**src/rtl/fetch_inflight_tracker_if.sv**
```systemverilog
// Fetch in-flight tracker bus: request issue, flush, sub-unit returns and decode response.
interface fetch_inflight_tracker_if #(
   parameter int unsigned DEPTH         = 2,
   parameter int unsigned NUM_SUB_UNITS = 3
);
   localparam int unsigned SUB_W = (NUM_SUB_UNITS > 1) ? $clog2(NUM_SUB_UNITS) : 1;
   localparam int unsigned CNT_W = $clog2(DEPTH + 1);

   logic                          req_valid;
   logic [SUB_W-1:0]              req_subunit;
   logic                          req_addr_valid;
   logic                          req_mmu_fault;
   logic [31:0]                   req_pc;
   logic                          req_ready;
   logic                          flush;
   logic [NUM_SUB_UNITS-1:0]      unit_data_valid;
   logic [NUM_SUB_UNITS*32-1:0]   unit_data;
   logic                          rsp_valid;
   logic [31:0]                   rsp_pc;
   logic [31:0]                   rsp_instr;
   logic                          rsp_ok;
   logic                          rsp_page_fault;
   logic                          flushing;
   logic [CNT_W-1:0]              inflight_count;
   logic                          spurious_rsp;

   modport master (
      output req_valid, req_subunit, req_addr_valid, req_mmu_fault, req_pc, flush,
             unit_data_valid, unit_data,
      input  req_ready, rsp_valid, rsp_pc, rsp_instr, rsp_ok, rsp_page_fault, flushing,
             inflight_count, spurious_rsp
   );

   modport slave (
      input  req_valid, req_subunit, req_addr_valid, req_mmu_fault, req_pc, flush,
             unit_data_valid, unit_data,
      output req_ready, rsp_valid, rsp_pc, rsp_instr, rsp_ok, rsp_page_fault, flushing,
             inflight_count, spurious_rsp
   );
endinterface

```
**src/rtl/fetch_inflight_tracker.sv**
```systemverilog
// In-order tracker of outstanding instruction fetches. Steers the owning sub-unit's
// returned word to decode in issue order and drops responses of pre-flush requests.
module fetch_inflight_tracker #(
   parameter int unsigned DEPTH         = 2,
   parameter int unsigned NUM_SUB_UNITS = 3
) (
   input logic                     clk,
   input logic                     rst,
   fetch_inflight_tracker_if.slave bus
);
   localparam int unsigned SUB_W = (NUM_SUB_UNITS > 1) ? $clog2(NUM_SUB_UNITS) : 1;
   localparam int unsigned CNT_W = $clog2(DEPTH + 1);
   localparam int unsigned IDX_W = $clog2(DEPTH);
   localparam int unsigned PTR_W = IDX_W + 1;

   // Entry storage
   logic [31:0]              pc_q  [DEPTH];
   logic [SUB_W-1:0]         sub_q [DEPTH];
   logic                     av_q  [DEPTH];
   logic                     mf_q  [DEPTH];

   logic [PTR_W-1:0]         wr_ptr_q, rd_ptr_q;
   logic [CNT_W-1:0]         discard_q, discard_d;
   logic                     spurious_q, spurious_d;

   logic [IDX_W-1:0]         wr_idx, rd_idx;
   logic                     full, empty, push, pop;
   logic                     head_ok, head_strobe;
   logic [CNT_W-1:0]         count, count_next;
   logic [NUM_SUB_UNITS-1:0] head_mask;
   logic [31:0]              head_data;

   assign wr_idx = wr_ptr_q[IDX_W-1:0];
   assign rd_idx = rd_ptr_q[IDX_W-1:0];
   assign empty  = (wr_ptr_q == rd_ptr_q);
   // Same index with differing wrap bits means the writer has lapped the reader.
   assign full   = (wr_idx == rd_idx) && (wr_ptr_q[IDX_W] != rd_ptr_q[IDX_W]);
   assign count  = CNT_W'(wr_ptr_q - rd_ptr_q);

   // Decode the head's sub-unit into a strobe mask and select its return word.
   always_comb begin
      head_mask = '0;
      head_data = '0;
      for (int i = 0; i < NUM_SUB_UNITS; i++) begin
         if (sub_q[rd_idx] == SUB_W'(i)) begin
            head_mask[i] = 1'b1;
            head_data    = bus.unit_data[32*i +: 32];
         end
      end
   end

   assign head_ok     = av_q[rd_idx] & ~mf_q[rd_idx];
   assign head_strobe = |(bus.unit_data_valid & head_mask);
   assign push        = bus.req_valid & ~full;
   // Faulting or unmapped entries expect no memory response and retire at once.
   assign pop         = ~empty & (head_ok ? head_strobe : 1'b1);
   assign count_next  = count + CNT_W'(push) - CNT_W'(pop);

   // Next-state for discard counter and spurious-response flag.
   always_comb begin
      discard_d = discard_q;
      if (bus.flush) begin
         // Everything still tracked after this cycle, including a same-cycle push, is stale.
         discard_d = count_next;
      end else if (pop && (discard_q != '0)) begin
         discard_d = discard_q - CNT_W'(1);
      end
      spurious_d = empty ? |bus.unit_data_valid : |(bus.unit_data_valid & ~head_mask);
   end

   // Pointer, discard and spurious state registers.
   always_ff @(posedge clk or negedge rst) begin
      if (!rst) begin
         wr_ptr_q   <= '0;
         rd_ptr_q   <= '0;
         discard_q  <= '0;
         spurious_q <= 1'b0;
      end else begin
         if (push) wr_ptr_q <= wr_ptr_q + PTR_W'(1);
         if (pop)  rd_ptr_q <= rd_ptr_q + PTR_W'(1);
         discard_q  <= discard_d;
         spurious_q <= spurious_d;
      end
   end

   // Capture request attributes on push; contents need no reset.
   always_ff @(posedge clk) begin
      if (push) begin
         pc_q[wr_idx]  <= bus.req_pc;
         sub_q[wr_idx] <= bus.req_subunit;
         av_q[wr_idx]  <= bus.req_addr_valid;
         mf_q[wr_idx]  <= bus.req_mmu_fault;
      end
   end

   assign bus.req_ready      = ~full;
   // A pop in a flush cycle belongs to a stale request.
   assign bus.rsp_valid      = pop & (discard_q == '0) & ~bus.flush;
   assign bus.rsp_pc         = pc_q[rd_idx];
   assign bus.rsp_instr      = head_ok ? head_data : 32'h0;
   assign bus.rsp_ok         = head_ok;
   assign bus.rsp_page_fault = mf_q[rd_idx];
   assign bus.flushing       = (discard_q != '0);
   assign bus.inflight_count = count;
   assign bus.spurious_rsp   = spurious_q;
endmodule

```
**src/flat_wrapper.sv**
```systemverilog
// flat-port wrapper written by rule: the top's interface ports become plain ports
module fetch_inflight_tracker_flat 
#(
   parameter int unsigned DEPTH         = 2,
   parameter int unsigned NUM_SUB_UNITS = 3
)
  (clk, rst, bus_req_valid, bus_req_subunit, bus_req_addr_valid, bus_req_mmu_fault, bus_req_pc, bus_flush, bus_unit_data_valid, bus_unit_data, bus_req_ready, bus_rsp_valid, bus_rsp_pc, bus_rsp_instr, bus_rsp_ok, bus_rsp_page_fault, bus_flushing, bus_inflight_count, bus_spurious_rsp);
  fetch_inflight_tracker_if #(.DEPTH(DEPTH), .NUM_SUB_UNITS(NUM_SUB_UNITS)) bus_i ();
  input logic clk;
  input logic rst;
  input wire logic [$bits(bus_i.req_valid)-1:0] bus_req_valid;
  input wire logic [$bits(bus_i.req_subunit)-1:0] bus_req_subunit;
  input wire logic [$bits(bus_i.req_addr_valid)-1:0] bus_req_addr_valid;
  input wire logic [$bits(bus_i.req_mmu_fault)-1:0] bus_req_mmu_fault;
  input wire logic [$bits(bus_i.req_pc)-1:0] bus_req_pc;
  input wire logic [$bits(bus_i.flush)-1:0] bus_flush;
  input wire logic [$bits(bus_i.unit_data_valid)-1:0] bus_unit_data_valid;
  input wire logic [$bits(bus_i.unit_data)-1:0] bus_unit_data;
  output wire logic [$bits(bus_i.req_ready)-1:0] bus_req_ready;
  output wire logic [$bits(bus_i.rsp_valid)-1:0] bus_rsp_valid;
  output wire logic [$bits(bus_i.rsp_pc)-1:0] bus_rsp_pc;
  output wire logic [$bits(bus_i.rsp_instr)-1:0] bus_rsp_instr;
  output wire logic [$bits(bus_i.rsp_ok)-1:0] bus_rsp_ok;
  output wire logic [$bits(bus_i.rsp_page_fault)-1:0] bus_rsp_page_fault;
  output wire logic [$bits(bus_i.flushing)-1:0] bus_flushing;
  output wire logic [$bits(bus_i.inflight_count)-1:0] bus_inflight_count;
  output wire logic [$bits(bus_i.spurious_rsp)-1:0] bus_spurious_rsp;
  assign bus_i.req_valid = bus_req_valid;
  assign bus_i.req_subunit = bus_req_subunit;
  assign bus_i.req_addr_valid = bus_req_addr_valid;
  assign bus_i.req_mmu_fault = bus_req_mmu_fault;
  assign bus_i.req_pc = bus_req_pc;
  assign bus_i.flush = bus_flush;
  assign bus_i.unit_data_valid = bus_unit_data_valid;
  assign bus_i.unit_data = bus_unit_data;
  assign bus_req_ready = bus_i.req_ready;
  assign bus_rsp_valid = bus_i.rsp_valid;
  assign bus_rsp_pc = bus_i.rsp_pc;
  assign bus_rsp_instr = bus_i.rsp_instr;
  assign bus_rsp_ok = bus_i.rsp_ok;
  assign bus_rsp_page_fault = bus_i.rsp_page_fault;
  assign bus_flushing = bus_i.flushing;
  assign bus_inflight_count = bus_i.inflight_count;
  assign bus_spurious_rsp = bus_i.spurious_rsp;
  fetch_inflight_tracker #(.DEPTH(DEPTH), .NUM_SUB_UNITS(NUM_SUB_UNITS)) u_core (.clk(clk), .rst(rst), .bus(bus_i));
endmodule
```
**config.mk**
```make
export PLATFORM = ihp-sg13g2
export DESIGN_NAME = fetch_inflight_tracker_flat
export DESIGN_NICKNAME = d
export VERILOG_FILES = /design/src/rtl/fetch_inflight_tracker_if.sv /design/src/rtl/fetch_inflight_tracker.sv /design/src/flat_wrapper.sv
export SDC_FILE = /design/constraint.sdc
export NUM_CORES = 1
export LEC_CHECK = 0
export BUFFER_PORTS_ARGS = -buffer_cell sg13g2_buf_2
export CORE_MARGIN = 17
export CORE_UTILIZATION = 35
export DETAILED_ROUTE_END_ITERATION = 12
export HOLD_SLACK_MARGIN = 0.02
export PLACE_DENSITY = 0.68
export SLEW_MARGIN = 20
export SYNTH_ARGS = -nofsm -noshare
export SYNTH_HDL_FRONTEND = slang
export SYNTH_SLANG_ARGS = --single-unit
```
**constraint.sdc**
```tcl
create_clock -name clk -period 1.8 [get_ports clk]
set_input_delay 0.36 -clock clk [delete_from_list [all_inputs] [get_ports clk]]
set_output_delay 0.36 -clock clk [all_outputs]
set_load 0.05 [all_outputs]
```
==> results.json, run 1 <==
{
  "status": "complete, but fails checks",
  "violations": "max-fanout violations",
  "grt_overflow": 0,
  "die_width_um": 183.6,
  "cts.sinks": 79,
  "cp-start-kind": "register",
  "crit_start": "u_core.rd_ptr_q[0]",
  "cts_tree": "done",
  "min_path_cells": 3,
  "core_area_um2": 22010,
  "drc": 0,
  "port_buffers": 210,
  "holdCritPathClass": "in2reg",
  "ctsHoldBuffers": 0,
  "slowest_stage": "mux2_2",
  "hpwl_um": 15410,
  "worst_slew_pin_slew_ns": 0.2629,
  "nWellTaps": 0,
  "synth_area_um2": 7836,
  "grt.total_usage_pct": 7.142,
  "grt_pass1_wl_um": 27310,
  "initial_core_util_pct": 35.61,
  "synth_most_common_cell": "mux2_1",
  "required_ns": 1.44,
  "vias": 3817,
  "routed_wl_um": 20410,
  "arrival_ns": 1.44,
  "drive_above_1_share_pct": 41.44,
  "post-synth-top-area-cell": "dfrbpq_1",
  "hp-start": "bus_unit_data_valid[2]",
  "drt_iter0_markers": 217,
  "fillerInstances": 1135,
  "drv_slew": 0,
  "fin_skew_ns": 0.005751,
  "synthFlopType": "dfrbpq_1",
  "hold_slack_ns": 0.2604,
  "post_drt_wl_per_cell_um": 28.87,
  "crit_path_max_fanout": 6,
  "n_antenna_cell": 0,
  "ys_seq_elements": 79,
  "setup_violations": 0,
  "r2r-start": "u_core.rd_ptr_q[0]",
  "nets": 847,
  "reg2reg_slack_ns": 0.01,
  "worstPathCellList": "mux2_2 > buf_8 > buf_4 > mux2_1 > a22oi_1 > nor2_1 > buf_4",
  "reg2regPathDepth": 18,
  "relSlewSlack_pct": 89.52,
  "cts_buffer_depth": 2,
  "synth_top_area_share_pct": 49.39,
  "rr_endpoint": "u_core.bus.spurious_rsp",
  "fin_crit_sh_pct": 99.95,
  "clk_transition_reported_paths_ns": 0.03,
  "insertion_delay_ns": 0.29,
  "htreeDepth": 4,
  "fmax_ghz": 0.5558,
  "yosysWarningCount": 1,
  "cts-root-buf": "buf_8",
  "netlist_instances": 361,
  "cp-end-kind": "primary output",
  "period_needed_ns": 1.799,
  "worstSetupPathType": "reg2out",
  "synthToLayoutAreaGrowth_pct": 54.27,
  "drtPass1Iterations": 4,
  "min_to": "u_core.bus.spurious_rsp",
  "cpMostUsedCell": "buf_4",
  "routabilityCongestion": 0.5220,
  "max_stage_delay_ns": 0.24,
  "synthTopCellsByCount": "mux2_1 (142), dfrbpq_1 (79), nor2_1 (37), a22oi_1 (34), buf_1 (16)",
  "drv_fanout": 1,
  "die_h_um": 183.6,
  "antenna_found_initial": 0,
  "hold_violations": 0,
  "cts_inserted_buffers": 17,
  "avgViaCountPerCell": 5.399,
  "syn_avg_cell_area_um2": 21.71,
  "rsz0062_at_grt": "yes",
  "ios": 211,
  "synth.area.top_cells": "dfrbpq_1 (49%), mux2_1 (33%), a22oi_1 (4.7%)",
  "drv_cap": 0,
  "num_rows": 39,
  "yosysSeqAreaShare_pct": 49.39,
  "grt_max_degree": 17,
  "synth_cell_types": 23,
  "die-area_um2": 33720,
  "grt_pass1_vias": 3917,
  "ant_nets": 0
}
-- sequential cells by signal, indices dropped and copies added, names as in the netlist --
| name | count |
|---|---|
| u_core.sub_q | 4 |
| u_core.discard_q | 2 |
| u_core.mf_q | 2 |
| u_core.bus.spurious_rsp | 1 |
| u_core.pc_q | 64 |
| u_core.rd_ptr_q | 2 |
| u_core.wr_ptr_q | 2 |
| u_core.av_q | 2 |
-- worst max-delay path by stage --
stage / slack [ns] / endpoint
final: 0.0008 / bus_rsp_instr[0]
after global routing: -0.11 / u_core.bus.spurious_rsp
after detailed placement: 0.09 / bus_rsp_instr[18]
after floorplan: 0.07 / u_core.mf_q[0]
after global placement: 0.13 / u_core.pc_q[0][7]
after CTS: 0.0008 / bus_rsp_instr[13]
-- cells by family (layout without fill, tap and decap cells) --
kind of cell / count (synthesis) / in the layout / synth area share [%]
multiplexers: 142 / 142 / 32.88
AND/OR/NAND/NOR: 59 / 59 / 5.975
XOR/XNOR: 8 / 8 / 1.482
buffers and inverters: 33 / 308 / 4.724
other: 1 / 72 / 0.09263
AO/OA/AOI/OAI: 39 / 39 / 5.449
flip-flops: 79 / 79 / 49.39
-- through the flow --
step | instances | util, % | TNS (ns) | setup WS [ns] | area, um2
final | 707 | 54.93 | 0 | 0.0008248 | 12090
after global routing | 707 | 54.93 | -0.6320 | -0.1087 | 12090
after CTS | 682 | 50.76 | 0 | 0.0008217 | 11170
after detailed placement | 659 | 46.66 | 0 | 0.09493 | 10270
after global placement | 659 | 46.66 | 0 | 0.1301 | 10270
after floorplan | 432 | - | 0 | 0.07065 | 8359
-- worst max-delay path: cells and delay by family, from the launching register on --
family	cells	cell delay [ns]
and+or+nand+nor	1	0.13
buffers and inverters	3	0.37
AOI/OAI and AO/OA	1	0.06
muxes	2	0.38
DFF	1	0.21
-- repair_timing --
| item | CTS | global route |
|---|---|---|
| setup buffers | 5 | 26 |
| setup endpoints to repair | 50 | 43 |
| gates resized for setup | 30 | 114 |
| pin swaps | 1 | 18 |
| cloned | 0 | 0 |
-- cells in the final DEF, fill, tap and decap left out, types with 2 or more instances in the layout --
| master | n |
|---|---|
| mux2_1 | 141 |
| nand2_1 | 3 |
| buf_16 | 17 |
| nor2b_1 | 2 |
| inv_1 | 5 |
| xor2_1 | 3 |
| tiehi | 72 |
| o21ai_1 | 2 |
| buf_1 | 46 |
| nor3_1 | 3 |
| dfrbpq_1 | 78 |
| nand3_1 | 3 |
| nor2_1 | 6 |
| buf_2 | 190 |
| xnor2_1 | 5 |
| a21o_1 | 2 |
| buf_8 | 44 |
| buf_4 | 6 |
| a22oi_1 | 34 |
| nor2_2 | 32 |
| nand2b_1 | 5 |
| or2_1 | 2 |
-- layer usage --
layer | share of wire [%] | global-route usage, % | vias up | wire (um)
Metal1 | - | - | 1985 | -
Metal2 | 51 | 16.17 | 1741 | 10430
Metal3 | 47 | 12.70 | 91 | 9512
Metal4 | 2.3 | 0.01329 | 0 | 470
Metal5 | 0 | 0 | - | 0
-- cell type report --
type	count	area (um2)	share of cell area (%)
sequential	79	3872	32.03
clock inverter	1	5.443	0.04502
multi-input combinational	248	3714	30.72
inverter	4	21.77	0.1801
timing repair buffer	286	3204	26.50
clock buffer	17	749.3	6.198
tie	72	522.5	4.322
Power of run 1 is left out: the tool's default activity adds up to more than one toggle a clock period on the data nets, which glitch-free logic cannot reach.
==> run 2: changes to the inputs <==
- CORE_ASPECT_RATIO: unset -> 0.5
- CTS_CLUSTER_DIAMETER: unset -> 80
==> run 2 against run 1 <==
  * Largest cell class unchanged
  * Highest routed layer unchanged
  * Clock skew increased by 0.0085 ns
  * Critical endpoint is now bus_rsp_valid
  * Critical path depth is the same
  * First-iteration DRC count fell by 42%
  * Via count decreased by 7.4%
  * Count of clock-buffer cells in the layout unchanged
  * Utilization is 0.66 points lower
  * Wire length down 8.0%
  * Critical path type unchanged
  * The run still ends with max-fanout violations unresolved
  * Worst setup slack gained 0.043 ns
==> results.json, run 2 (synthesized netlist as in run 1, its figures left out) <==
{
  "setup_tns_ns": 0,
  "hold_slack_ns": 0.2591,
  "final_core_util_pct": 54.28,
  "setup_violations": 0,
  "fin_skew_ns": 0.01422,
  "hold_violations": 0,
  "die-area_um2": 34340,
  "grt_pass1_wl_um": 27380,
  "drv_slew": 0,
  "die_h_um": 139.8,
  "final_common_cell": "buf_2",
  "status": "complete, but fails checks",
  "grt_pass1_vias": 3882,
  "relSlewSlack_pct": 90.07,
  "drive_above_1_share_pct": 40.06,
  "fin_crit_sh_pct": 97.54,
  "cts_buffer_depth": 2,
  "reg2regPathDepth": 11,
  "nWellTaps": 0,
  "multiInputGateArea_um2": 3642,
  "cp-start-kind": "register",
  "insertion_delay_ns": 0.30,
  "drt_iter0_markers": 126,
  "crit_path_max_fanout": 5,
  "cts_tree": "done",
  "wl_metal2_um": 11080,
  "htreeDepth": 4,
  "fmax_ghz": 0.5695,
  "drtPass1Iterations": 4,
  "drv_cap": 0,
  "min_path_cells": 2,
  "cp-end-kind": "primary output",
  "arrival_ns": 1.40,
  "r2r-start": "u_core.rd_ptr_q[0]",
  "cts.sinks": 79,
  "period_needed_ns": 1.756,
  "rsz0062_at_grt": "yes",
  "dpl_cell_area_um2": 10470,
  "violations": "max-fanout violations",
  "synthToLayoutAreaGrowth_pct": 49.29,
  "regMostFlops": "u_core.pc_q",
  "required_ns": 1.44,
  "drc": 0,
  "hp-start": "bus_req_pc[30]",
  "avgViaCountPerCell": 5.094,
  "hpwl_um": 15320,
  "grt_max_degree": 17,
  "holdCritPathClass": "in2reg",
  "nets": 834,
  "wl_metal3_um": 7456,
  "die_width_um": 245.6,
  "worst_slew_pin_slew_ns": 0.2490,
  "top_regs": "u_core.pc_q (64), u_core.sub_q (4)",
  "drv_fanout": 1,
  "routabilityCongestion": 0.6142,
  "cts_inserted_buffers": 17,
  "cts-root-buf": "buf_8",
  "post_drt_wl_per_cell_um": 27.05,
  "ant_nets": 0,
  "initial_core_util_pct": 36.36,
  "vias": 3535,
  "num_rows": 27,
  "largest_reg_flops": 64,
  "core_area_um2": 21560,
  "post-route-cell-area_um2": 11700,
  "seqCellArea_um2": 3872,
  "routed_wl_um": 18770,
  "wl_metal4_um": 235,
  "antenna_found_initial": 0,
  "n_antenna_cell": 0,
  "crit_start": "u_core.rd_ptr_q[0]",
  "ios": 211,
  "clk_transition_reported_paths_ns": 0.03,
  "port_buffers": 210,
  "final_cell_mix": "buf_2 (196), mux2_1 (141), dfrbpq_1 (78)",
  "worstSetupPathType": "reg2out",
  "fillerInstances": 1156,
  "grt_overflow": 0,
  "grt.total_usage_pct": 6.993
}
## run 2: changes by cell type in the layout (fill, tap and decap cells not counted), sizes merged
cell,change
buf,-13
## run 2: critical path, cell delays in order, from the launching register on
cell and delay, ns:
dfrbpq_2 0.20, mux2_2 0.22, buf_2 0.10, mux2_1 0.13, a221oi_1 0.09, or2_1 0.15, nor3_2 0.10, buf_8 0.11
## run 2: final timing paths
| kind | slack (ns) | to |
|---|---|---|
| max in group asynchronous | 1.46 | u_core.wr_ptr_q[0] |
| hold reg to reg | 0.29 | u_core.wr_ptr_q[1] |
| setup / recovery | 0.04 | bus_rsp_valid |
| min in group asynchronous | 0.31 | u_core.rd_ptr_q[0] |
| setup reg to reg | 0.19 | u_core.discard_q[1] |
| hold / removal | 0.26 | u_core.pc_q[1][30] |
## run 2: what timing repair did
item	CTS	global route
endpoints found under the setup margin	49	55
endpoints found under the hold margin	0	0
pin swaps	2	1
gates resized for setup	28	48
hold buffers	0	0
setup buffers	9	3
## run 2: area by class of cell
class	count	area share, %
inverters	4	0.2016
repair buffers	273	24.66
multi-input cells	248	31.13
clock inverters	1	0.04653
clock buffers	17	6.405
flip-flops and latches	79	33.10
tie cells	72	4.466
## run 2: per-layer routing
metal	global-route usage (%)	share of wire, %
Metal2	18.77	59
Metal3	10.29	40
Metal4	0	1.3
Metal5	0	0
## run 2: stage by stage
| stage | instances | setup WS [ns] |
|---|---|---|
| global route | 694 | -0.08574 |
| finish | 694 | 0.04419 |
| global placement | 666 | 0.1691 |
| detailed placement | 666 | 0.1265 |
| floorplan | 432 | 0.07065 |
| CTS | 693 | 0.008120 |
Power of run 2 is left out for the same reason.
